**src/rtl/mux_dmux_sched_if.sv**
```systemverilog
// Handshake bundle between the requesters and the round-robin channel scheduler.
// The scheduler side drives grants and the MUX/DMUX controls; requesters drive req/dest.
interface mux_dmux_sched_if;
   logic [3:0] req;
   logic [7:0] dest;
   logic [3:0] grant;
   logic [1:0] mux_select;
   logic [1:0] dmux_select;
   logic       dmux_enable;
   logic       busy;
   logic       slot_done;

   modport master (
      output req, dest,
      input  grant, mux_select, dmux_select, dmux_enable, busy, slot_done
   );

   modport slave (
      input  req, dest,
      output grant, mux_select, dmux_select, dmux_enable, busy, slot_done
   );
endinterface

```
**src/rtl/mux_dmux_sched.sv**
```systemverilog
// Round-robin scheduler granting the shared 4:1 MUX / 1:4 DMUX channel to one of four
// requesters per bounded slot; all outputs are registered.
module mux_dmux_sched #(
   parameter int SLOT_LEN = 4
) (
   input logic            clk,
   input logic            rst,
   mux_dmux_sched_if.slave bus
);

   typedef enum logic [1:0] {IDLE, SETUP, XFER, RELEASE} state_t;

   localparam logic [7:0] SLOT_MAX = 8'(SLOT_LEN);

   state_t     state_q, state_n;
   logic [1:0] last_q, last_n;
   logic [7:0] cnt_q, cnt_n;
   logic [3:0] grant_q, grant_n;
   logic [1:0] mux_q, mux_n;
   logic [1:0] dsel_q, dsel_n;
   logic       en_q, en_n;
   logic       busy_q, busy_n;
   logic       done_q, done_n;

   logic       pick_vld;
   logic [1:0] pick_idx;

   // First requester at or after last+1, wrapping; last itself is checked last.
   function automatic logic [2:0] rr_pick(input logic [3:0] r, input logic [1:0] last);
      logic [2:0] res;
      logic [1:0] idx;
      res = 3'b000;
      for (int k = 4; k >= 1; k--) begin
         idx = last + 2'(k);
         if (r[idx]) res = {1'b1, idx};
      end
      return res;
   endfunction

   assign {pick_vld, pick_idx} = rr_pick(bus.req, last_q);

   always_comb begin
      state_n = state_q;
      last_n  = last_q;
      cnt_n   = cnt_q;
      grant_n = grant_q;
      mux_n   = mux_q;
      dsel_n  = dsel_q;
      en_n    = 1'b0;
      busy_n  = 1'b0;
      done_n  = 1'b0;
      case (state_q)
         IDLE, RELEASE: begin
            if (pick_vld) begin
               // Selects and destination are latched here and frozen for the slot.
               state_n = SETUP;
               grant_n = 4'b0001 << pick_idx;
               mux_n   = pick_idx;
               dsel_n  = bus.dest[{pick_idx, 1'b0} +: 2];
               last_n  = pick_idx;
               busy_n  = 1'b1;
            end else begin
               state_n = IDLE;
               grant_n = 4'b0000;
            end
         end
         SETUP: begin
            state_n = XFER;
            cnt_n   = 8'd1;
            en_n    = 1'b1;
            busy_n  = 1'b1;
         end
         XFER: begin
            busy_n = 1'b1;
            if (cnt_q == SLOT_MAX || !bus.req[mux_q]) begin
               state_n = RELEASE;
               grant_n = 4'b0000;
               done_n  = 1'b1;
            end else begin
               cnt_n = cnt_q + 8'd1;
               en_n  = 1'b1;
            end
         end
         default: begin
            state_n = IDLE;
            grant_n = 4'b0000;
         end
      endcase
   end

   always_ff @(posedge clk or posedge rst) begin
      if (rst) begin
         state_q <= IDLE;
         last_q  <= 2'd3;
         cnt_q   <= 8'd0;
         grant_q <= 4'b0000;
         mux_q   <= 2'd0;
         dsel_q  <= 2'd0;
         en_q    <= 1'b0;
         busy_q  <= 1'b0;
         done_q  <= 1'b0;
      end else begin
         state_q <= state_n;
         last_q  <= last_n;
         cnt_q   <= cnt_n;
         grant_q <= grant_n;
         mux_q   <= mux_n;
         dsel_q  <= dsel_n;
         en_q    <= en_n;
         busy_q  <= busy_n;
         done_q  <= done_n;
      end
   end

   assign bus.grant       = grant_q;
   assign bus.mux_select  = mux_q;
   assign bus.dmux_select = dsel_q;
   assign bus.dmux_enable = en_q;
   assign bus.busy        = busy_q;
   assign bus.slot_done   = done_q;

endmodule

```
**src/flat_wrapper.sv**
```systemverilog
// flat-port wrapper written by rule: the top's interface ports become plain ports
module mux_dmux_sched_flat 
#(
   parameter int SLOT_LEN = 4
)
  (clk, rst, bus_req, bus_dest, bus_grant, bus_mux_select, bus_dmux_select, bus_dmux_enable, bus_busy, bus_slot_done);
  mux_dmux_sched_if bus_i ();
  input logic clk;
  input logic rst;
  input wire logic [$bits(bus_i.req)-1:0] bus_req;
  input wire logic [$bits(bus_i.dest)-1:0] bus_dest;
  output wire logic [$bits(bus_i.grant)-1:0] bus_grant;
  output wire logic [$bits(bus_i.mux_select)-1:0] bus_mux_select;
  output wire logic [$bits(bus_i.dmux_select)-1:0] bus_dmux_select;
  output wire logic [$bits(bus_i.dmux_enable)-1:0] bus_dmux_enable;
  output wire logic [$bits(bus_i.busy)-1:0] bus_busy;
  output wire logic [$bits(bus_i.slot_done)-1:0] bus_slot_done;
  assign bus_i.req = bus_req;
  assign bus_i.dest = bus_dest;
  assign bus_grant = bus_i.grant;
  assign bus_mux_select = bus_i.mux_select;
  assign bus_dmux_select = bus_i.dmux_select;
  assign bus_dmux_enable = bus_i.dmux_enable;
  assign bus_busy = bus_i.busy;
  assign bus_slot_done = bus_i.slot_done;
  mux_dmux_sched #(.SLOT_LEN(SLOT_LEN)) u_core (.clk(clk), .rst(rst), .bus(bus_i));
endmodule
```
**config.mk**
```make
export PLATFORM = ihp-sg13g2
export DESIGN_NAME = mux_dmux_sched_flat
export DESIGN_NICKNAME = d
export VERILOG_FILES = /design/src/rtl/mux_dmux_sched_if.sv /design/src/rtl/mux_dmux_sched.sv /design/src/flat_wrapper.sv
export SDC_FILE = /design/constraint.sdc
export NUM_CORES = 1
export LEC_CHECK = 0
export ABC_AREA = 1
export BUFFER_PORTS_ARGS = -buffer_cell sg13g2_buf_2
export CAP_MARGIN = 20
export CORE_MARGIN = 18
export CORE_UTILIZATION = 40
export CTS_BUF_LIST = sg13g2_buf_8
export CTS_CLUSTER_SIZE = 4
export DETAILED_ROUTE_END_ITERATION = 10
export PLACE_DENSITY_LB_ADDON = 0.25
export SLEW_MARGIN = 20
export SYNTH_ARGS = -nofsm -noshare
export SYNTH_HDL_FRONTEND = slang
export SYNTH_SLANG_ARGS = --single-unit
```
**constraint.sdc**
```tcl
create_clock -name clk -period 1.59 [get_ports clk]
set_input_delay 0.159 -clock clk [delete_from_list [all_inputs] [get_ports clk]]
set_output_delay 0.159 -clock clk [all_outputs]
set_load 0.03 [all_outputs]
```
**ihp-sg13g2_excerpts/config.mk**
```make
# From ihp-sg13g2/config.mk (excerpt)
# The design's config.mk overrides what is set with ?=.
export DONT_USE_CELLS += \
sg13g2_lgcp_1 \
sg13g2_sighold \
sg13g2_slgcp_1 \
sg13g2_dfrbp_2
export CORE_MARGIN ?= 17.5
export PLACE_DENSITY ?= 0.65
export MIN_ROUTING_LAYER    ?= Metal2
export MAX_ROUTING_LAYER    ?= Metal5
```
**ihp-sg13g2_excerpts/tech.lef**
```lef
# From ihp-sg13g2/lef/sg13g2_tech.lef (excerpt)
LAYER Metal2
  TYPE ROUTING ;
  DIRECTION VERTICAL ;
  PITCH 0.48 ;
  WIDTH 0.20 ;
END Metal2
LAYER Metal3
  TYPE ROUTING ;
  DIRECTION HORIZONTAL ;
  PITCH 0.42 ;
  WIDTH 0.20 ;
END Metal3
LAYER Metal4
  TYPE ROUTING ;
  DIRECTION VERTICAL ;
  PITCH 0.48 ;
  WIDTH 0.20 ;
END Metal4
LAYER Metal5
  TYPE ROUTING ;
  DIRECTION HORIZONTAL ;
  PITCH 0.42 ;
  WIDTH 0.20 ;
END Metal5
# From ihp-sg13g2/lef/sg13g2_stdcell.lef (excerpt)
SITE CoreSite
  CLASS CORE ;
  SIZE 0.48 BY 3.78 ;
END CoreSite
```
**ihp-sg13g2_excerpts/setRC.tcl**
```tcl
# From ihp-sg13g2/setRC.tcl (excerpt)
# Resistance in kohm and capacitance in pF, per um of wire. Final timing uses extracted values instead.
set_layer_rc -layer Metal2 -resistance 2.53519E-03 -capacitance 1.69121E-04
set_layer_rc -layer Metal3 -resistance 1.54329E-03 -capacitance 1.82832E-04
set_layer_rc -layer Metal4 -resistance 6.31424E-04 -capacitance 1.66454E-04
set_layer_rc -layer Metal5 -resistance 6.84051E-04 -capacitance 8.57431E-05
set_wire_rc -signal -resistance 2.07259E-03 -capacitance 1.73072E-04
set_wire_rc -clock -resistance 2.48603E-03 -capacitance 1.44812E-04
```
**ihp-sg13g2_excerpts/cells.lib**
```liberty
/* Excerpt of the cell library that the flow read, with its values unchanged. It holds, for a
   selection of cell families, the type with the most total area after synthesis of run 1. Some
   cells of the worst setup path after layout of run 1 are included. Delay tables are given for some
   arcs of that path, cut to the rows and columns near its slews and loads. Of an arc's conditions,
   only those that set its delay on the path are kept. The other tables are samples, cut to their
   first index points. Everything else is left out. */
/* ihp-sg13g2/lib/sg13g2_stdcell_typ_1p20V_25C.lib */
library (sg13g2_stdcell_typ_1p20V_25C) {
  delay_model : table_lookup;
  capacitive_load_unit (1,pf);
  leakage_power_unit : "1pW";
  time_unit : "1ns";
  voltage_unit : "1V";
  input_threshold_pct_fall : 50;
  input_threshold_pct_rise : 50;
  nom_temperature : 25;
  nom_voltage : 1.2;
  output_threshold_pct_fall : 50;
  output_threshold_pct_rise : 50;
  slew_lower_threshold_pct_fall : 20;
  slew_lower_threshold_pct_rise : 20;
  slew_upper_threshold_pct_fall : 80;
  slew_upper_threshold_pct_rise : 80;
  operating_conditions (sg13g2_stdcell_typ_1p20V_25C) {
    process : 1;
    temperature : 25;
    voltage : 1.2;
  }
  power_lut_template (POWER_7x7ds1) {
    variable_1 : input_transition_time;
    variable_2 : total_output_net_capacitance;
  }
  lu_table_template (TIMING_DELAY_7x7ds1) {
    variable_1 : input_net_transition;
    variable_2 : total_output_net_capacitance;
  }
  power_lut_template (passive_POWER_7x1ds1) {
    variable_1 : input_transition_time;
  }
  cell (sg13g2_a21o_1) {
    area : 12.7008;
    pin (X) {
      direction : "output";
      function : "((A1*A2)+B1)";
      max_capacitance : 0.3;
      timing () {
        related_pin : "B1";
        timing_sense : positive_unate;
        timing_type : combinational;
        when : "(A1 * !A2)";
        cell_fall (TIMING_DELAY_7x7ds1) {
          index_1 ("0.0186, 0.0966");
          index_2 ("0.001, 0.0234");
          values ( \
            "0.0901402, 0.154753", \
            "0.12255, 0.187535" \
          );
        }
      }
    }
    pin (A1) {
      direction : "input";
      capacitance : 0.00271758;
    }
    pin (A2) {
      direction : "input";
      capacitance : 0.00280734;
    }
    pin (B1) {
      direction : "input";
      capacitance : 0.00263163;
    }
  }
  cell (sg13g2_a21oi_1) {
    area : 9.072;
    cell_leakage_power : 114.477;
    pin (Y) {
      direction : "output";
      function : "!((A1*A2)+B1)";
      max_capacitance : 0.3;
    }
    pin (A1) {
      direction : "input";
      capacitance : 0.00301392;
    }
    pin (A2) {
      direction : "input";
      capacitance : 0.00304949;
    }
    pin (B1) {
      direction : "input";
      capacitance : 0.00287829;
    }
  }
  cell (sg13g2_buf_1) {
    area : 7.2576;
    pin (X) {
      direction : "output";
      function : "A";
      max_capacitance : 0.3;
      timing () {
        related_pin : "A";
        timing_sense : positive_unate;
        timing_type : combinational;
        cell_rise (TIMING_DELAY_7x7ds1) {
          index_1 ("0.0966, 0.174, 0.3294");
          index_2 ("0.001, 0.0234, 0.039, 0.0648");
          values ( \
            "0.0829743, 0.149228, 0.192875, 0.26469", \
            "0.103788, 0.170779, 0.214343, 0.286279", \
            "0.132908, 0.202704, 0.246186, 0.317797" \
          );
        }
      }
    }
    pin (A) {
      direction : "input";
      capacitance : 0.00226339;
    }
  }
  cell (sg13g2_dfrbpq_1) {
    area : 48.9888;
    cell_leakage_power : 510.516;
    pin (Q) {
      direction : "output";
      function : "IQ";
      max_capacitance : 0.3;
    }
    pin (CLK) {
      direction : "input";
      capacitance : 0.00276968;
      internal_power () {
        rise_power (passive_POWER_7x1ds1) {
          index_1 ("0.0186, 0.0966");
          values ( \
            "0.0110468, 0.0106605" \
          );
        }
      }
    }
    pin (D) {
      direction : "input";
      capacitance : 0.00141962;
    }
    pin (RESET_B) {
      direction : "input";
      capacitance : 0.00508666;
    }
    ff (IQ,IQN) {
      clear : "RESET_B'";
      clocked_on : "CLK";
      next_state : "D";
    }
  }
  cell (sg13g2_dfrbpq_2) {
    area : 50.8032;
    pin (Q) {
      direction : "output";
      function : "IQ";
      max_capacitance : 0.6;
      timing () {
        related_pin : "CLK";
        timing_sense : non_unate;
        timing_type : rising_edge;
        cell_rise (TIMING_DELAY_7x7ds1) {
          index_1 ("0.0186, 0.0966");
          index_2 ("0.0468, 0.078, 0.1296");
          values ( \
            "0.239245, 0.282804, 0.354412", \
            "0.276785, 0.320311, 0.392013" \
          );
        }
      }
    }
    pin (CLK) {
      direction : "input";
      capacitance : 0.00277906;
    }
    pin (D) {
      direction : "input";
      capacitance : 0.00142328;
    }
    pin (RESET_B) {
      direction : "input";
      capacitance : 0.00513072;
    }
    ff (IQ,IQN) {
      clear : "RESET_B'";
      clocked_on : "CLK";
      next_state : "D";
    }
  }
  cell (sg13g2_inv_1) {
    area : 5.4432;
    cell_leakage_power : 63.0032;
    pin (Y) {
      direction : "output";
      function : "!(A)";
      max_capacitance : 0.3;
    }
    pin (A) {
      direction : "input";
      capacitance : 0.00286745;
    }
  }
  cell (sg13g2_inv_8) {
    area : 18.144;
    pin (Y) {
      direction : "output";
      function : "!(A)";
      max_capacitance : 2.4;
      timing () {
        related_pin : "A";
        timing_sense : negative_unate;
        timing_type : combinational;
        cell_fall (TIMING_DELAY_7x7ds1) {
          index_1 ("0.0186, 0.0966, 0.174");
          index_2 ("0.001, 0.1872");
          values ( \
            "0.0159371, 0.0723144", \
            "0.0310848, 0.117886", \
            "0.0387197, 0.151832" \
          );
        }
      }
    }
    pin (A) {
      direction : "input";
      capacitance : 0.0224507;
    }
  }
  cell (sg13g2_nand3_1) {
    area : 9.072;
    cell_leakage_power : 87.1848;
    pin (Y) {
      direction : "output";
      function : "!(A*B*C)";
      max_capacitance : 0.3;
      timing () {
        related_pin : "A";
        timing_sense : negative_unate;
        timing_type : combinational;
        cell_fall (TIMING_DELAY_7x7ds1) {
          index_1 ("0.0966, 0.174");
          index_2 ("0.001, 0.0234, 0.039");
          values ( \
            "0.0694206, 0.217081, 0.310674", \
            "0.0856332, 0.252329, 0.347774" \
          );
        }
      }
      internal_power () {
        related_pin : "C";
        rise_power (POWER_7x7ds1) {
          index_1 ("0.0186, 0.0966");
          index_2 ("0.001, 0.0234, 0.039");
          values ( \
            "0.00232837, 0.00234017, 0.00230095", \
            "0.00211818, 0.00223454, 0.0022288" \
          );
        }
      }
    }
    pin (A) {
      direction : "input";
      capacitance : 0.00287977;
    }
    pin (B) {
      direction : "input";
      capacitance : 0.00300949;
    }
    pin (C) {
      direction : "input";
      capacitance : 0.00297917;
    }
  }
  cell (sg13g2_nor2_1) {
    area : 7.2576;
    cell_leakage_power : 82.9235;
    pin (Y) {
      direction : "output";
      function : "!(A+B)";
      max_capacitance : 0.3;
      timing () {
        related_pin : "B";
        timing_sense : negative_unate;
        timing_type : combinational;
        cell_rise (TIMING_DELAY_7x7ds1) {
          index_1 ("0.0186, 0.0966, 0.174");
          index_2 ("0.001, 0.0234");
          values ( \
            "0.0354437, 0.167884", \
            "0.0583183, 0.203188", \
            "0.0706742, 0.236449" \
          );
        }
      }
    }
    pin (A) {
      direction : "input";
      capacitance : 0.00304068;
    }
    pin (B) {
      direction : "input";
      capacitance : 0.00291906;
    }
  }
}
```
# Word level (Yosys, flattened, before mapping)
# Index checks and enable logic that the tools add are counted.
# W data, S select, Z words.
[totals] reg_bits=23 input_bits=14 elab_cells=64 output_inout_bits=11
[op_classes] n_mux=28 eq_ne=6 addsub=4 magnitude_cmp=5 n_shift=2 reduce_logical=10
[op_table] cell="$pmux W8 S2" n=1
[op_table] cell="$lt A2 B3 Y1 const B" n=5
[op_table] cell="$mux W3" n=4
[op_table] cell="$bmux W1 S2" n=5
[op_table] cell="$mux W1" n=10
[op_table] cell="$add A8 B1 Y8 const B" n=1
[op_table] cell="$eq A8 B3 Y1 const B" n=1
[op_table] cell="$mux W4" n=2
[op_table] cell="$mux W8" n=1
[op_table] cell="$pmux W4 S2" n=1
[op_table] cell="$shiftx A8 B4 Y2" n=1
[op_table] cell="$pmux W2 S3" n=1
[op_table] cell="$reduce_and A2 Y1" n=3
[op_table] cell="$add A2 B2 Y2 const B" n=2
[op_table] cell="$eq A2 B2 Y1 const B" n=2
[op_table] cell="$pmux W1 S2" n=2
[op_table] cell="$reduce_bool A2 Y1" n=2
[op_table] cell="$reduce_or A2 Y1" n=2
[op_table] cell="$shl A1 B2 Y4 const A" n=1
[op_table] cell="$add A2 B1 Y2 const B" n=1
[op_table] cell="$eq A2 B1 Y1 const B" n=1
[op_table] cell="$logic_not A2 Y1" n=1
[op_table] cell="$mux W2" n=1
[op_table] cell="$ne A2 B1 Y1 const B" n=1
[op_table] cell="other kinds (3)" n=3

# Depth between registers and ports, before layout
# Gate-level depths: netlist of run 1.
[depth] word_depth=9 ltp_mapped=14 mapped_depth_nobuf=13

# Least setup slack after synthesis of run 1
# No wires, ideal clock.
[synth_timing] kind="reg2reg" start="register u_core.last_q[0]" end="register u_core.dsel_q[1] (netlist: u_core.bus.dmux_select[1])" stages_incl_launch_ff=13 synth_period_minus_slack_ps=1125 setup_time_ps=118 required_time_ps=1472 n_path_buf=1 arrival_ps=1007 path_slack_ps=465 path_cell_list="dfrbpq_1 > buf_16 > nand2_1 > nand2_2 > inv_2 > nor2_1 > a21oi_1 > a21oi_2 > inv_4 > nand3_1 > nand3_1 > nor2b_2 > nor2b_2"
[synth_between] elab_chain_len=7 elab_cells_between_ends=17 cone_classes="add/sub: 3; shift: 1; mux: 12; reduce/logical: 1"
[synth_rtl] item="start: declaration" line="mux_dmux_sched.sv:16" text="logic [1:0] last_q, last_n;"
[synth_rtl] item="start signal: assignment" line="mux_dmux_sched.sv:104" text="last_q <= last_n;"
[synth_rtl] item="$add A2 B2 Y2 / $bmux W1 S2 (equally long branches)" line="mux_dmux_sched.sv:34, mux_dmux_sched.sv:35"
[synth_rtl] item="$bmux W1 S2 / $mux W1 (equally long branches)" line="mux_dmux_sched.sv:35" text="if (r[idx]) res = {1'b1, idx};"
[synth_rtl] item="$mux W1 (not written as such) / $mux W3 (equally long branches)" line="mux_dmux_sched.sv:35"
[synth_rtl] item="$mux W3 (2 in a row)" line="mux_dmux_sched.sv:35"
[synth_rtl] item="$mux W3 (*)" line="mux_dmux_sched.sv:35"
[synth_rtl] item="$shiftx A8 B4 Y2 / $reduce_and A2 Y1 (equally long branches)"
[synth_rtl] item="end signal: assignment" line="mux_dmux_sched.sv:108" text="dsel_q <= dsel_n;"
[synth_rtl] item="end: declaration" line="mux_dmux_sched.sv:20" text="logic [1:0] dsel_q, dsel_n;"
# Mark *: on every way between the ends. The rest lies on a longest branch, timed or not. The select of a mux whose other input is x is not followed.
# A chain may end at the register's enable or synchronous reset.

# Final worst setup path of run 1
[layout_timing] start="register u_core.last_q[0]" end="register u_core.mux_q[1] (netlist: u_core.bus.mux_select[1])"
[layout_between] elab_chain_len=7 elab_cells_between_ends=16 cone_classes="add/sub: 3; mux: 12; reduce/logical: 1"
[layout_rtl] item="$add A2 B2 Y2 / $bmux W1 S2 (equally long branches)" line="mux_dmux_sched.sv:34, mux_dmux_sched.sv:35"
[layout_rtl] item="$bmux W1 S2 / $mux W1 (equally long branches)" line="mux_dmux_sched.sv:35"
[layout_rtl] item="$mux W1 (not written as such) / $mux W3 (equally long branches)" line="mux_dmux_sched.sv:35"
[layout_rtl] item="$mux W3 (2 in a row)" line="mux_dmux_sched.sv:35"
[layout_rtl] item="$mux W3 (*)" line="mux_dmux_sched.sv:35"
[layout_rtl] item="$reduce_and A2 Y1 (no source line)"
[layout_rtl] item="end signal: assignment" line="mux_dmux_sched.sv:107" text="mux_q <= mux_n;"
[layout_rtl] item="end: declaration" line="mux_dmux_sched.sv:19" text="logic [1:0] mux_q, mux_n;"
# Marks and branches as above.

# Cells and area after synthesis of run 1, for the excerpt's cell types
[synth_cell_usage] cell_type="dfrbpq_1" n=23 total_area_um2=1126.7
[synth_cell_usage] cell_type="nand3_1" n=18 total_area_um2=163.3
[synth_cell_usage] cell_type="nor2_1" n=21 total_area_um2=152.4
[synth_cell_usage] cell_type="inv_1" n=23 total_area_um2=125.2
[synth_cell_usage] cell_type="a21oi_1" n=12 total_area_um2=108.9
[synth_cell_usage] cell_type="a21o_1" n=5 total_area_um2=63.5
[synth_cell_usage] cell_type="inv_8" n=1 total_area_um2=18.1
[synth_cell_usage] cell_type="other types (20)" n=66 total_area_um2=678.6
[synth_cell_usage] cell_type="all cells" n=169 total_area_um2=2436.7

# Worst setup path after layout of run 1, arc by arc
# Extracted parasitics: loads include the wires, and delays are computed at the effective capacitance, not at the whole load.
[layout_launch] kind="reg2reg" launch_clock_arrival_ns=0.1412
[layout_path_arcs] cell_type="dfrbpq_2" arc="CLK->Q" edge_in_out="rise->rise" wire_delay_in_ns=0.0000 in_slew_ns=0.0286 output_load_pF=0.0556 cell_delay_ns=0.2560 out_arrival_ns=0.3972
[layout_path_arcs] cell_type="inv_8" arc="A->Y" edge_in_out="rise->fall" wire_delay_in_ns=0.0007 in_slew_ns=0.1197 output_load_pF=0.0307 cell_delay_ns=0.0483 out_arrival_ns=0.4462
[layout_path_arcs] cell_type="nor2_1" arc="B->Y" edge_in_out="fall->rise" wire_delay_in_ns=0.0004 in_slew_ns=0.0329 output_load_pF=0.0137 cell_delay_ns=0.1158 out_arrival_ns=0.5624
[layout_path_arcs] cell_type="nor2_1" arc="B->Y" edge_in_out="rise->fall" wire_delay_in_ns=0.0002 in_slew_ns=0.1280 output_load_pF=0.0054 cell_delay_ns=0.0648 out_arrival_ns=0.6275
[layout_path_arcs] cell_type="nor2_1" arc="A->Y" edge_in_out="fall->rise" wire_delay_in_ns=0.0001 in_slew_ns=0.0464 output_load_pF=0.0112 cell_delay_ns=0.1109 out_arrival_ns=0.7384
[layout_path_arcs] cell_type="nand3_1" arc="A->Y" edge_in_out="rise->fall" wire_delay_in_ns=0.0001 in_slew_ns=0.1094 output_load_pF=0.0092 cell_delay_ns=0.1275 out_arrival_ns=0.8660
[layout_path_arcs] cell_type="nand2_1" arc="A->Y" edge_in_out="fall->rise" wire_delay_in_ns=0.0001 in_slew_ns=0.1076 output_load_pF=0.0258 cell_delay_ns=0.1412 out_arrival_ns=1.0073
[layout_path_arcs] cell_type="buf_1" arc="A->X" edge_in_out="rise->rise" wire_delay_in_ns=0.0001 in_slew_ns=0.1202 output_load_pF=0.0292 cell_delay_ns=0.1718 out_arrival_ns=1.1792
[layout_path_arcs] cell_type="nor2_1" arc="A->Y" edge_in_out="rise->fall" wire_delay_in_ns=0.0002 in_slew_ns=0.1252 output_load_pF=0.0073 cell_delay_ns=0.0792 out_arrival_ns=1.2587
[layout_path_arcs] cell_type="a21o_1" arc="B1->X" edge_in_out="fall->fall" wire_delay_in_ns=0.0000 in_slew_ns=0.0580 output_load_pF=0.0025 cell_delay_ns=0.1108 out_arrival_ns=1.3695
[layout_path_end] arrival_ns=1.3695 required_time_ns=1.6159 path_slack_ns=0.2464

==> metrics.md, run 1 <==
| Metric | Value |
|---|---|
| Status | completed |
| Main combinational cell family by area after synthesis | simple AND/OR/NAND/NOR gates |
| #FFs+latches synth | 23 |
| Post-synthesis instance area | 2440 um2 |
| Vias in the first global route | 1183 |
| Initial Utilization | 0.415 |
| # nets final | 219 |
| Clk slew on worst S/H paths | 0.03 ns |
| CTS Buf Count | 5 |
| Class of the worst hold path | flop to flop |
| Post-placement cell count | 198 |
| XOR/XNOR Fraction of Synth Area | 0.0179 |
| CP arrival | 1.37 ns |
| DRT antenna net count | 0 |
| Tmin final | 1.34 ns |
| YS warnings | 1 |
| Total core area | 5880 um2 |
| WL/cell | 20.4 um |
| Fin. Hold Viols | 0 |
| Pins over their fanout limit | 0 |
| First-pass GRT wire length | 6840 um |
| # hold bufs at CTS | 0 |
| CP Launch Type | flop |
| Reg2reg start | u_core.last_q[0] |
| GRT Overall Usage | 0.0479 |
| # resized after CTS | 0 |
| Vias post-DR | 1142 |
| Post-synthesis average cell area | 14.4 um2 |
| Drt total wl | 4160 um |
| Fraction of the mapped netlist area in compound gates | 0.121 |
| Clock sink total | 23 |
| Clk Latency, worst-skew pair | 0.14 ns |
| Grt total ovfl | 0 |
| Final period util | 0.845 |
| Data required, critical path | 1.62 ns |
| Critical path capture point type | flop |
| Mapped Nets | 183 |
| DPL Wire Length | 3400 um |
| Reg area | 1130 um2 |
| Final setup violating endpoints | 0 |
| Critical path class | flop to flop |
| Area grow syn2layout | 13.8% |
| Max Clk Rate | 0.744 GHz |
| RSZ-0062 raised after global routing | false |
| # rows | 20 |
| I/O pins | 25 |
| DRC Markers | 0 |
| Antenna violations before repair | 0 |
| Final core occ | 0.472 |
| Synth unique cells | 27 |
| Max H-tree Level | 2 |
| Seq/Total Area, Yosys | 0.462 |
| Root Driver | buf_8 |
| Hold path start | u_core.bus.grant[2] |
| GP Congestion | 0.506 |
| Setup TNS | 0 ns |
| Clock buffer depth | 2 |
| Simple-gate share of the synthesized area | 0.306 |
| CTS tree | done |
| DRT iter0 DRCs | 75 |
| Die area | 13000 um2 |
| DIE HEIGHT | 114 um |
| Crit. Startpoint | u_core.last_q[0] |
| Mux cell area share after synthesis | 0 |
| Max-cap viol count | 0 |
| DR vias/cell | 5.60 |
| Crit-path max FO | 8 |
| Multi-input combinational cell area | 1090 um2 |
| Slew margin rel. | 0.908 |
| Cells after Synth | 169 |
| Ant. Diodes | 0 |
| Layout Skew | 0.00243 ns |
| Final non-filler cell total | 204 |
| P per Cell Area | 1060 nW/um2 |
| Port bufs | 24 |
| Total power | 2.93 mW |
| DRT Pass-1 Iters | 4 |
| Largest net degree at the start of global routing | 9 |
| Fillers | 373 |
| Overall die width | 114 um |
| Final Max Slew Viols | 0 |
| Tap Cells | 0 |
| Setup bufs post-CTS | 0 |
| Worst-margin pin slew | 0.232 ns |
| Worst VDD drop | 0.00613 V |
| LEAKAGE | 204 nW |
| Layout cell share with drive strength beyond 1 | 0.245 |
==> cell type report <==
| type | instances | area share |
|---|---|---|
| flip-flops and latches | 23 | 0.407 |
| clock inverters | 1 | 0.00196 |
| inverters | 26 | 0.0582 |
| repair buffers | 32 | 0.0994 |
| clock buffers | 5 | 0.0425 |
| multi-input cells | 117 | 0.391 |
==> sequential cells by signal, indices dropped and copies added (netlist names) <==
name and cells:
u_core.state_q 2, u_core.last_q 2, u_core.bus.dmux_select 2, u_core.bus.grant 4, u_core.cnt_q 8, u_core.bus.busy 1, u_core.bus.slot_done 1, u_core.bus.dmux_enable 1
u_core.bus.mux_select 2
==> where the power goes <==
group | switching [mW] | internal (mW)
Clock | 0.141 | 0.234
Sequential | 0.0972 | 1.11
Combinational | 0.838 | 0.517
==> worst max-delay path: stages (launching register included) <==
cell      delay [ns]
dfrbpq_2        0.26
inv_8           0.05
nor2_1          0.12
nor2_1          0.06
nor2_1          0.11
nand3_1         0.13
nand2_1         0.14
buf_1           0.17
nor2_1          0.08
a21o_1          0.11
==> cells in the mapped netlist, drive strengths merged <==
library cell  number  area [um2]
nand4              1        10.9
nor2b              5        56.2
a21oi             13         123
dfrbpq            23        1130
inv               26         161
nor2              24         185
nand3             18         163
o21ai             12         109
xor2               1        14.5
a21o               5        63.5
and2               1        9.07
nand2b             6        59.9
nand2             23         196
xnor2              2        29.0
nand3b             1        12.7
buf                3        63.5
nor3               5        52.6
==> cell usage in the layout (no fill, tap or decap), types with 2 or more instances in the layout <==
cell      netlist  final
inv_1          23     24
buf_2           2     24
dfrbpq_1       23     22
nor2_1         21     21
nand3_1        18     18
nand2_1        15     15
a21oi_1        12     12
o21ai_1        12     12
nand2_2         8      8
buf_1           0      8
nand2b_1        5      5
a21o_1          5      5
buf_8           0      5
nor3_1          4      4
nor2_2          3      3
nor2b_2         3      3
xnor2_1         2      2
nor2b_1         2      2
==> final timing paths <==
check | endpoint | slack, ns | depth (start not counted)
setup reg to reg | u_core.bus.mux_select[1] | 0.25 | 9
min in group asynchronous | u_core.cnt_q[4] | 0.38 | 2
max in group asynchronous | u_core.bus.mux_select[1] | 0.92 | 3
hold / removal | u_core.bus.grant[2] | 0.30 | 2
setup / recovery | u_core.bus.mux_select[1] | 0.25 | 9
hold reg to reg | u_core.bus.grant[2] | 0.30 | 2
==> cells by family (layout without fill, tap and decap cells) <==
kind of cell,count (synthesis),after routing
AOI/OAI and AO/OA,30,30
xor gates and xnor gates,3,3
and+or+nand+nor,84,84
buffers and inverters,29,64
DFF,23,23
==> stage by stage <==
stage | setup WS, ns | instance area [um2] | hold WS (ns)
after floorplan | 0.465 | 2440 | 0.284
after global placement | 0.217 | 2650 | 0.288
after detailed placement | 0.150 | 2650 | 0.290
after CTS | 0.148 | 2770 | 0.299
after global routing | 0.0719 | 2770 | 0.312
final | 0.246 | 2770 | 0.295
==> per-layer routing <==
| metal | vias to the layer above | track usage | wire (um) | part of all wire |
|---|---|---|---|---|
| Metal1 | 631 | - | - | - |
| Metal2 | 492 | 0.119 | 2360 | 0.57 |
| Metal3 | 19 | 0.0771 | 1760 | 0.42 |
| Metal4 | 0 | 0 | 48 | 0.012 |
| Metal5 | - | 0 | 0 | 0 |
Note: power is estimated with default switching activity, not from simulation.
==> run 2: changes to the inputs <==
--- a/config.mk
+++ b/config.mk
@@ -5,7 +5,7 @@
 export SDC_FILE = /design/constraint.sdc
 export NUM_CORES = 1
 export LEC_CHECK = 0
-export ABC_AREA = 1
+export ABC_AREA = 0
 export BUFFER_PORTS_ARGS = -buffer_cell sg13g2_buf_2
 export CAP_MARGIN = 20
 export CORE_MARGIN = 18
==> constraint.sdc (replaced) <==
create_clock -name clk -period 1.3 [get_ports clk]
set_input_delay 0.13 -clock clk [delete_from_list [all_inputs] [get_ports clk]]
set_output_delay 0.13 -clock clk [all_outputs]
set_load 0.03 [all_outputs]
==> run 2 against run 1 <==
Worst setup slack got worse by 0.14 ns. Area after synthesis is 4.9% lower. Global-route usage is 0.26 points higher. Largest cell class unchanged. Sequential cell count did not move. Critical path type unchanged. Sequential power up 19%. Via count is 4.3% lower. Critical path depth decreased by 4.
==> metrics.md, run 2 <==
| Metric | Value |
|---|---|
| Uppermost layer routed | Metal4 |
| Fillers | 334 |
| Root Driver | buf_8 |
| Reg2reg start | u_core.last_q[1] |
| Drt total wl | 4250 um |
| Reg power frac | 0.497 |
| Synth top cells by count | 23 x dfrbpq_1, 13 x inv_1, 12 x a21oi_1 |
| Critical path class | flop to flop |
| Slew margin rel. | 0.868 |
| DPL Wire Length | 3340 um |
| Dominant cell type by area after synthesis | dfrbpq_1 |
| Setup TNS | 0 ns |
| Area share of the largest cell type after synthesis | 0.486 |
| Ant. Diodes | 0 |
| Final Max Slew Viols | 0 |
| Critical Path End | u_core.bus.dmux_select[1] |
| #FFs+latches synth | 23 |
| Max reg flops | 8 |
| Tap Cells | 0 |
| Post-synthesis average cell area | 16.5 um2 |
| DR vias/cell | 6.18 |
| Crit-path max FO | 7 |
| Total number of cells along the worst setup path | 5 |
| Worst-margin pin slew | 0.330 ns |
| Data required, critical path | 1.31 ns |
| Vias in the first global route | 1134 |
| CP max stage delay | 0.25 ns |
| Clock buffer depth | 2 |
| Mapped Nets | 154 |
| First-pass GRT wire length | 6940 um |
| Antenna violations before repair | 0 |
| Power share of the combinational group | 0.344 |
| Top reg by flops | u_core.cnt_q |
| Synth area leaders | dfrbpq_1 49%, a21oi_1 4.7%, o21ai_1 4.3%, mux4_1 3.3%, a21o_1 3.3% |
| CP delay by family, top | compound AO/OA/AOI/OAI gates |
| DRT iter0 DRCs | 128 |
| # hold bufs at CTS | 0 |
| Overall die width | 112 um |
| Clk slew on worst S/H paths | 0.03 ns |
| Class of the worst hold path | primary input to flop |
| Wl on Metal2 | 2390 um |
| DRT antenna net count | 0 |
| Largest net degree at the start of global routing | 9 |
| Dominant synthesized flop cell | dfrbpq_1 |
| Slowest stage cell, crit path | dfrbpq_1 |
| Fin Hold WS | 0.207 ns |
| Commonest non-fill, non-tap cell in the layout | buf_2 |
| Grt total ovfl | 0 |
| Worst path buffer plus inverter count | 0 |
| Cells after Synth | 140 |
| Seq/Total Area, Yosys | 0.486 |
| Layout cell share with drive strength beyond 1 | 0.203 |
| GRT Overall Usage | 0.0505 |
| Total core area | 5450 um2 |
| Max-cap viol count | 0 |
| DIE HEIGHT | 112 um |
| Initial Utilization | 0.425 |
| Synth unique cells | 31 |
| # rows | 19 |
| Max H-tree Level | 2 |
| Die area | 12600 um2 |
| Post-synthesis instance area | 2320 um2 |
| Area grow syn2layout | 15.3% |
| P per Cell Area | 1070 nW/um2 |
| Most frequent cell after synthesis | dfrbpq_1 |
| Metal3 wire len | 1820 um |
| CP Launch Type | flop |
| Clock sink total | 23 |
| Status | completed |
| WL/cell | 24.0 um |
| I/O pins | 25 |
| Critical path capture point type | flop |
| Reg2reg setup slack | 0.10 ns |
| Layout Skew | 0.00147 ns |
| Sw Pwr | 0.892 mW |
| CTS tree | done |
| Multi-input combinational cell area | 1030 um2 |
| DRT Pass-1 Iters | 4 |
| Metal4 routed WL | 44 um |
| Sw Share | 0.311 |
| Most frequent cells in the layout | 25 x buf_2, 23 x dfrbpq_1, 14 x inv_1 |
| Vias post-DR | 1093 |
| Crit. Startpoint | u_core.last_q[1] |
| Max Clk Rate | 0.835 GHz |
| CP arrival | 1.21 ns |
| Port bufs | 24 |
| FF-to-FF End | u_core.bus.dmux_select[1] |
| Tmin final | 1.20 ns |
| Reg area | 1130 um2 |
| DRC Markers | 0 |
| YS warnings | 1 |
| FF-to-FF path depth | 5 |
| Fin. Hold Viols | 0 |
| Worst VDD drop | 0.00648 V |
| Final period util | 0.921 |
| Crit path cell chain | mux2_1, a22oi_1, o21ai_1, nor2_1, a221oi_1 |
| Final setup violating endpoints | 0 |
| Internal | 1.98 mW |
| CTS Buf Count | 5 |
| Clock power frac | 0.159 |
| Clk Latency, worst-skew pair | 0.14 ns |
| Pins over their fanout limit | 0 |
| GP Congestion | 0.524 |
| # nets final | 192 |
| LEAKAGE | 185 nW |
==> run 2: cells by family after synthesis <==
family / count (synthesis) / share of synthesized area
compound gates: 34 / 0.148
mux: 4 / 0.0486
simple gates: 60 / 0.239
xor+xnor: 1 / 0.00627
buf+inv: 18 / 0.0720
flops: 23 / 0.486
==> run 2: routing by layer <==
layer,track usage,up-vias
Metal5,0,-
Metal4,0,0
Metal3,0.0745,14
Metal2,0.135,490
Metal1,-,589
==> run 2: layout make-up <==
class	count	share of cell area
clock buffers	5	0.0442
clock inverters	1	0.00204
inverters	15	0.0374
multi-input cells	99	0.385
flip-flops and latches	23	0.422
repair buffers	34	0.109
==> run 2: power groups by stage <==
stage	sequential [mW]	clock [mW]	combinational [mW]
after CTS	1.43	0.469	0.992
after detailed placement	1.44	0	0.990
after global routing	1.45	0.500	1.10
after global placement	1.43	0	0.969
final	1.43	0.457	0.987
after floorplan	1.51	0	0.688
==> run 2: how the worst min path moves through the flow <==
stage | startpoint | endpoint | slack (ns) | depth (start not counted)
final | bus_dest[5] | u_core.bus.dmux_select[1] | 0.21 | 3
after global routing | bus_dest[5] | u_core.bus.dmux_select[1] | 0.22 | 3
after detailed placement | u_core.bus.grant[1] | u_core.bus.grant[1] | 0.30 | 2
after CTS | bus_dest[5] | u_core.bus.dmux_select[1] | 0.20 | 3
after floorplan | bus_req[2] | u_core.bus.busy | 0.26 | 2
after global placement | u_core.bus.grant[3] | u_core.bus.grant[3] | 0.29 | 2
==> run 2: worst reg2reg max path, delay by kind of cell, from the launching register on <==
family           cells  stage delay (ns)
flip-flops           1             0.25
AO/OA/AOI/OAI        3             0.44
multiplexers         1             0.19
AND/OR/NAND/NOR      1             0.18
==> run 2: timing repair <==
item                       4_1_cts  5_1_grt
resized for setup                0        1
setup buffers                    0        2
setup endpoints to repair        0        3
==> run 2: metrics by stage <==
stage                      util  std cells  total power [mW]  setup slack (ns)  area (um2)
final                     0.490        177              2.87             0.102        2670
after global routing      0.490        177              3.05          -0.00100        2670
after CTS                 0.486        175              2.89            0.0778        2650
after detailed placement  0.464        169              2.43             0.100        2530
after global placement    0.464        169              2.40            0.0888        2530
after floorplan               -        140              2.20             0.165        2320
==> run 3: changes to the inputs <==
--- a/config.mk
+++ b/config.mk
@@ -14,6 +14,7 @@
 export CTS_CLUSTER_SIZE = 4
 export DETAILED_ROUTE_END_ITERATION = 10
 export PLACE_DENSITY_LB_ADDON = 0.25
+export REMOVE_ABC_BUFFERS = 1
 export SLEW_MARGIN = 20
 export SYNTH_ARGS = -nofsm -noshare
 export SYNTH_HDL_FRONTEND = slang
==> run 3 against run 2 <==
Wire length decreased by 2.4%. Count of clock-buffer cells in the layout did not move. Combinational power shrank 1%. Critical path depth up 2. Largest cell class unchanged. Non-clock buffer count shrank 2. Global-route usage fell by 0.31 points. Total power shrank 0.56%. Register-to-register slack better by 0.02 ns.
==> metrics.md, run 3 (synthesis gave the netlist of run 2 again) <==
| Metric | Value |
|---|---|
| Status | completed |
| Commonest non-fill, non-tap cell in the layout | buf_2 |
| Metal4 routed WL | 27 um |
| Reg2reg start | u_core.state_q[0] |
| DRC Markers | 0 |
| Post-place setup slack | 0.0993 ns |
| Class of the worst hold path | primary input to flop |
| Critical path capture point type | flop |
| Worst path buffer plus inverter count | 2 |
| Max Clk Rate | 0.847 GHz |
| DRT Pass-1 Iters | 4 |
| Fin Hold WS | 0.216 ns |
| CP Launch Type | flop |
| Layout Skew | 0.00326 ns |
| GP Congestion | 0.479 |
| Final Max Slew Viols | 0 |
| Area grow syn2layout | 14.9% |
| I/O pins | 25 |
| Overall die width | 112 um |
| Data required, critical path | 1.32 ns |
| Max H-tree Level | 2 |
| GRT Overall Usage | 0.0474 |
| # nets final | 190 |
| Antenna violations before repair | 0 |
| Final setup violating endpoints | 0 |
| Max-cap viol count | 0 |
| Largest net degree at the start of global routing | 9 |
| Grt total ovfl | 0 |
| Final worst slack | 0.120 ns |
| CTS tree | done |
| Most frequent cells in the layout | 24 x buf_2, 23 x dfrbpq_1, 14 x inv_1 |
| Total number of cells along the worst setup path | 7 |
| Reg area | 1130 um2 |
| RSZ-0062 raised after global routing | false |
| Critical path class | flop to flop |
| Crit. Startpoint | u_core.state_q[0] |
| CP max stage delay | 0.23 ns |
| Worst VDD drop | 0.0325 V |
| Setup TNS | 0 ns |
| DPL Wire Length | 3350 um |
| Pins over their fanout limit | 0 |
| Clk slew on worst S/H paths | 0.03 ns |
| FF-to-FF End | u_core.bus.grant[0] |
| Initial Utilization | 0.425 |
| Die area | 12600 um2 |
| Final period util | 0.908 |
| Clock sink total | 23 |
| Tap Cells | 0 |
| CP delay by family, top | simple AND/OR/NAND/NOR gates |
| DRT antenna net count | 0 |
| First-pass GRT wire length | 6620 um |
| Slew margin rel. | 0.877 |
| Fin. Hold Viols | 0 |
| Vias post-DR | 1071 |
| DIE HEIGHT | 112 um |
| Tmin final | 1.18 ns |
| Slowest stage cell, crit path | dfrbpq_1 |
| Worst-margin pin slew | 0.307 ns |
| Port bufs | 24 |
| Uppermost layer routed | Metal4 |
| Ant. Diodes | 0 |
| DR vias/cell | 6.12 |
| Fillers | 328 |
| Multi-input combinational cell area | 1030 um2 |
| # hold bufs at CTS | 0 |
| Crit-path max FO | 8 |
| Vias in the first global route | 1091 |
| Drt total wl | 4140 um |
| # rows | 19 |
| LEAKAGE | 186 nW |
| WL/cell | 23.7 um |
| DRT iter0 DRCs | 68 |
| Top reg by flops | u_core.cnt_q |
| Root Driver | buf_8 |
| Crit path cell chain | nor2b_2, nor2_2, inv_4, or2_1, buf_1, nor3_1, a21o_1 |
| Critical Path End | u_core.bus.grant[0] |
| CP arrival | 1.20 ns |
| Metal3 wire len | 1730 um |
| CTS Buf Count | 5 |
| Max reg flops | 8 |
| Clk Latency, worst-skew pair | 0.14 ns |
| Total core area | 5450 um2 |
| Reg2reg setup slack | 0.12 ns |
| Layout cell share with drive strength beyond 1 | 0.206 |
| Clock buffer depth | 2 |
| Wl on Metal2 | 2390 um |
| FF-to-FF path depth | 7 |
| P per Cell Area | 1070 nW/um2 |
## run 3: cell count changes in the layout (fill, tap and decap cells not counted), sizes merged
| cell | before | now |
|---|---|---|
| buf | 39 | 37 |
## run 3: worst register-to-register path: cells and delay by family, from the launching register on
family          cells  stage delay, ns
compound gates      1            0.10
buf+inv             2            0.20
flops               1            0.23
simple gates        4            0.53
## run 3: repair_timing
item                                    CTS  global route
endpoints found under the setup margin    0             2
setup buffers                             0             1
gates resized for setup                   0             1
hold endpoints to repair                  0             0
## run 3: layout make-up
class,instances,share of cell area
clock buffers,5,0.0443
clock inverters,1,0.00204
inverters,15,0.0375
multi-input cells,99,0.387
flip-flops and latches,23,0.423
repair buffers,32,0.106
## run 3: how the worst min path moves through the flow
| stage | cells after the start | slack, ns | to | startpoint |
|---|---|---|---|---|
| 2_1_floorplan | 2 | 0.26 | u_core.bus.busy | bus_req[2] |
| 3_5_place_dp | 2 | 0.30 | u_core.bus.dmux_select[1] | u_core.bus.dmux_select[1] |
| 6_report | 3 | 0.22 | u_core.bus.dmux_select[1] | bus_dest[5] |
| 4_1_cts | 3 | 0.21 | u_core.bus.dmux_select[1] | bus_dest[5] |
| 3_3_place_gp | 2 | 0.29 | u_core.bus.dmux_select[1] | u_core.bus.dmux_select[1] |
| 5_1_grt | 3 | 0.21 | u_core.bus.dmux_select[1] | bus_dest[5] |
## run 3: through the flow
step                std cells  total power, mW  utilization  cell area, um2
floorplan                 137             2.11            -            2250
global placement          168             2.39        0.462            2520
detailed placement        168             2.42        0.462            2520
CTS                       174             2.87        0.485            2640
global route              175             3.02        0.489            2660
finish                    175             2.85        0.489            2660
## run 3: power by group
part / total, mW / internal (mW) / switching [mW]
Clock: 0.449 / 0.285 / 0.163
Combinational: 0.976 / 0.397 / 0.580
Sequential: 1.43 / 1.29 / 0.138
Total: 2.85 / 1.97 / 0.881
## run 3: metal layers
metal / vias up / global-route usage
Metal1: 582 / -
Metal2: 483 / 0.125
Metal3: 6 / 0.0710
Metal4: 0 / 0
Metal5: - / 0
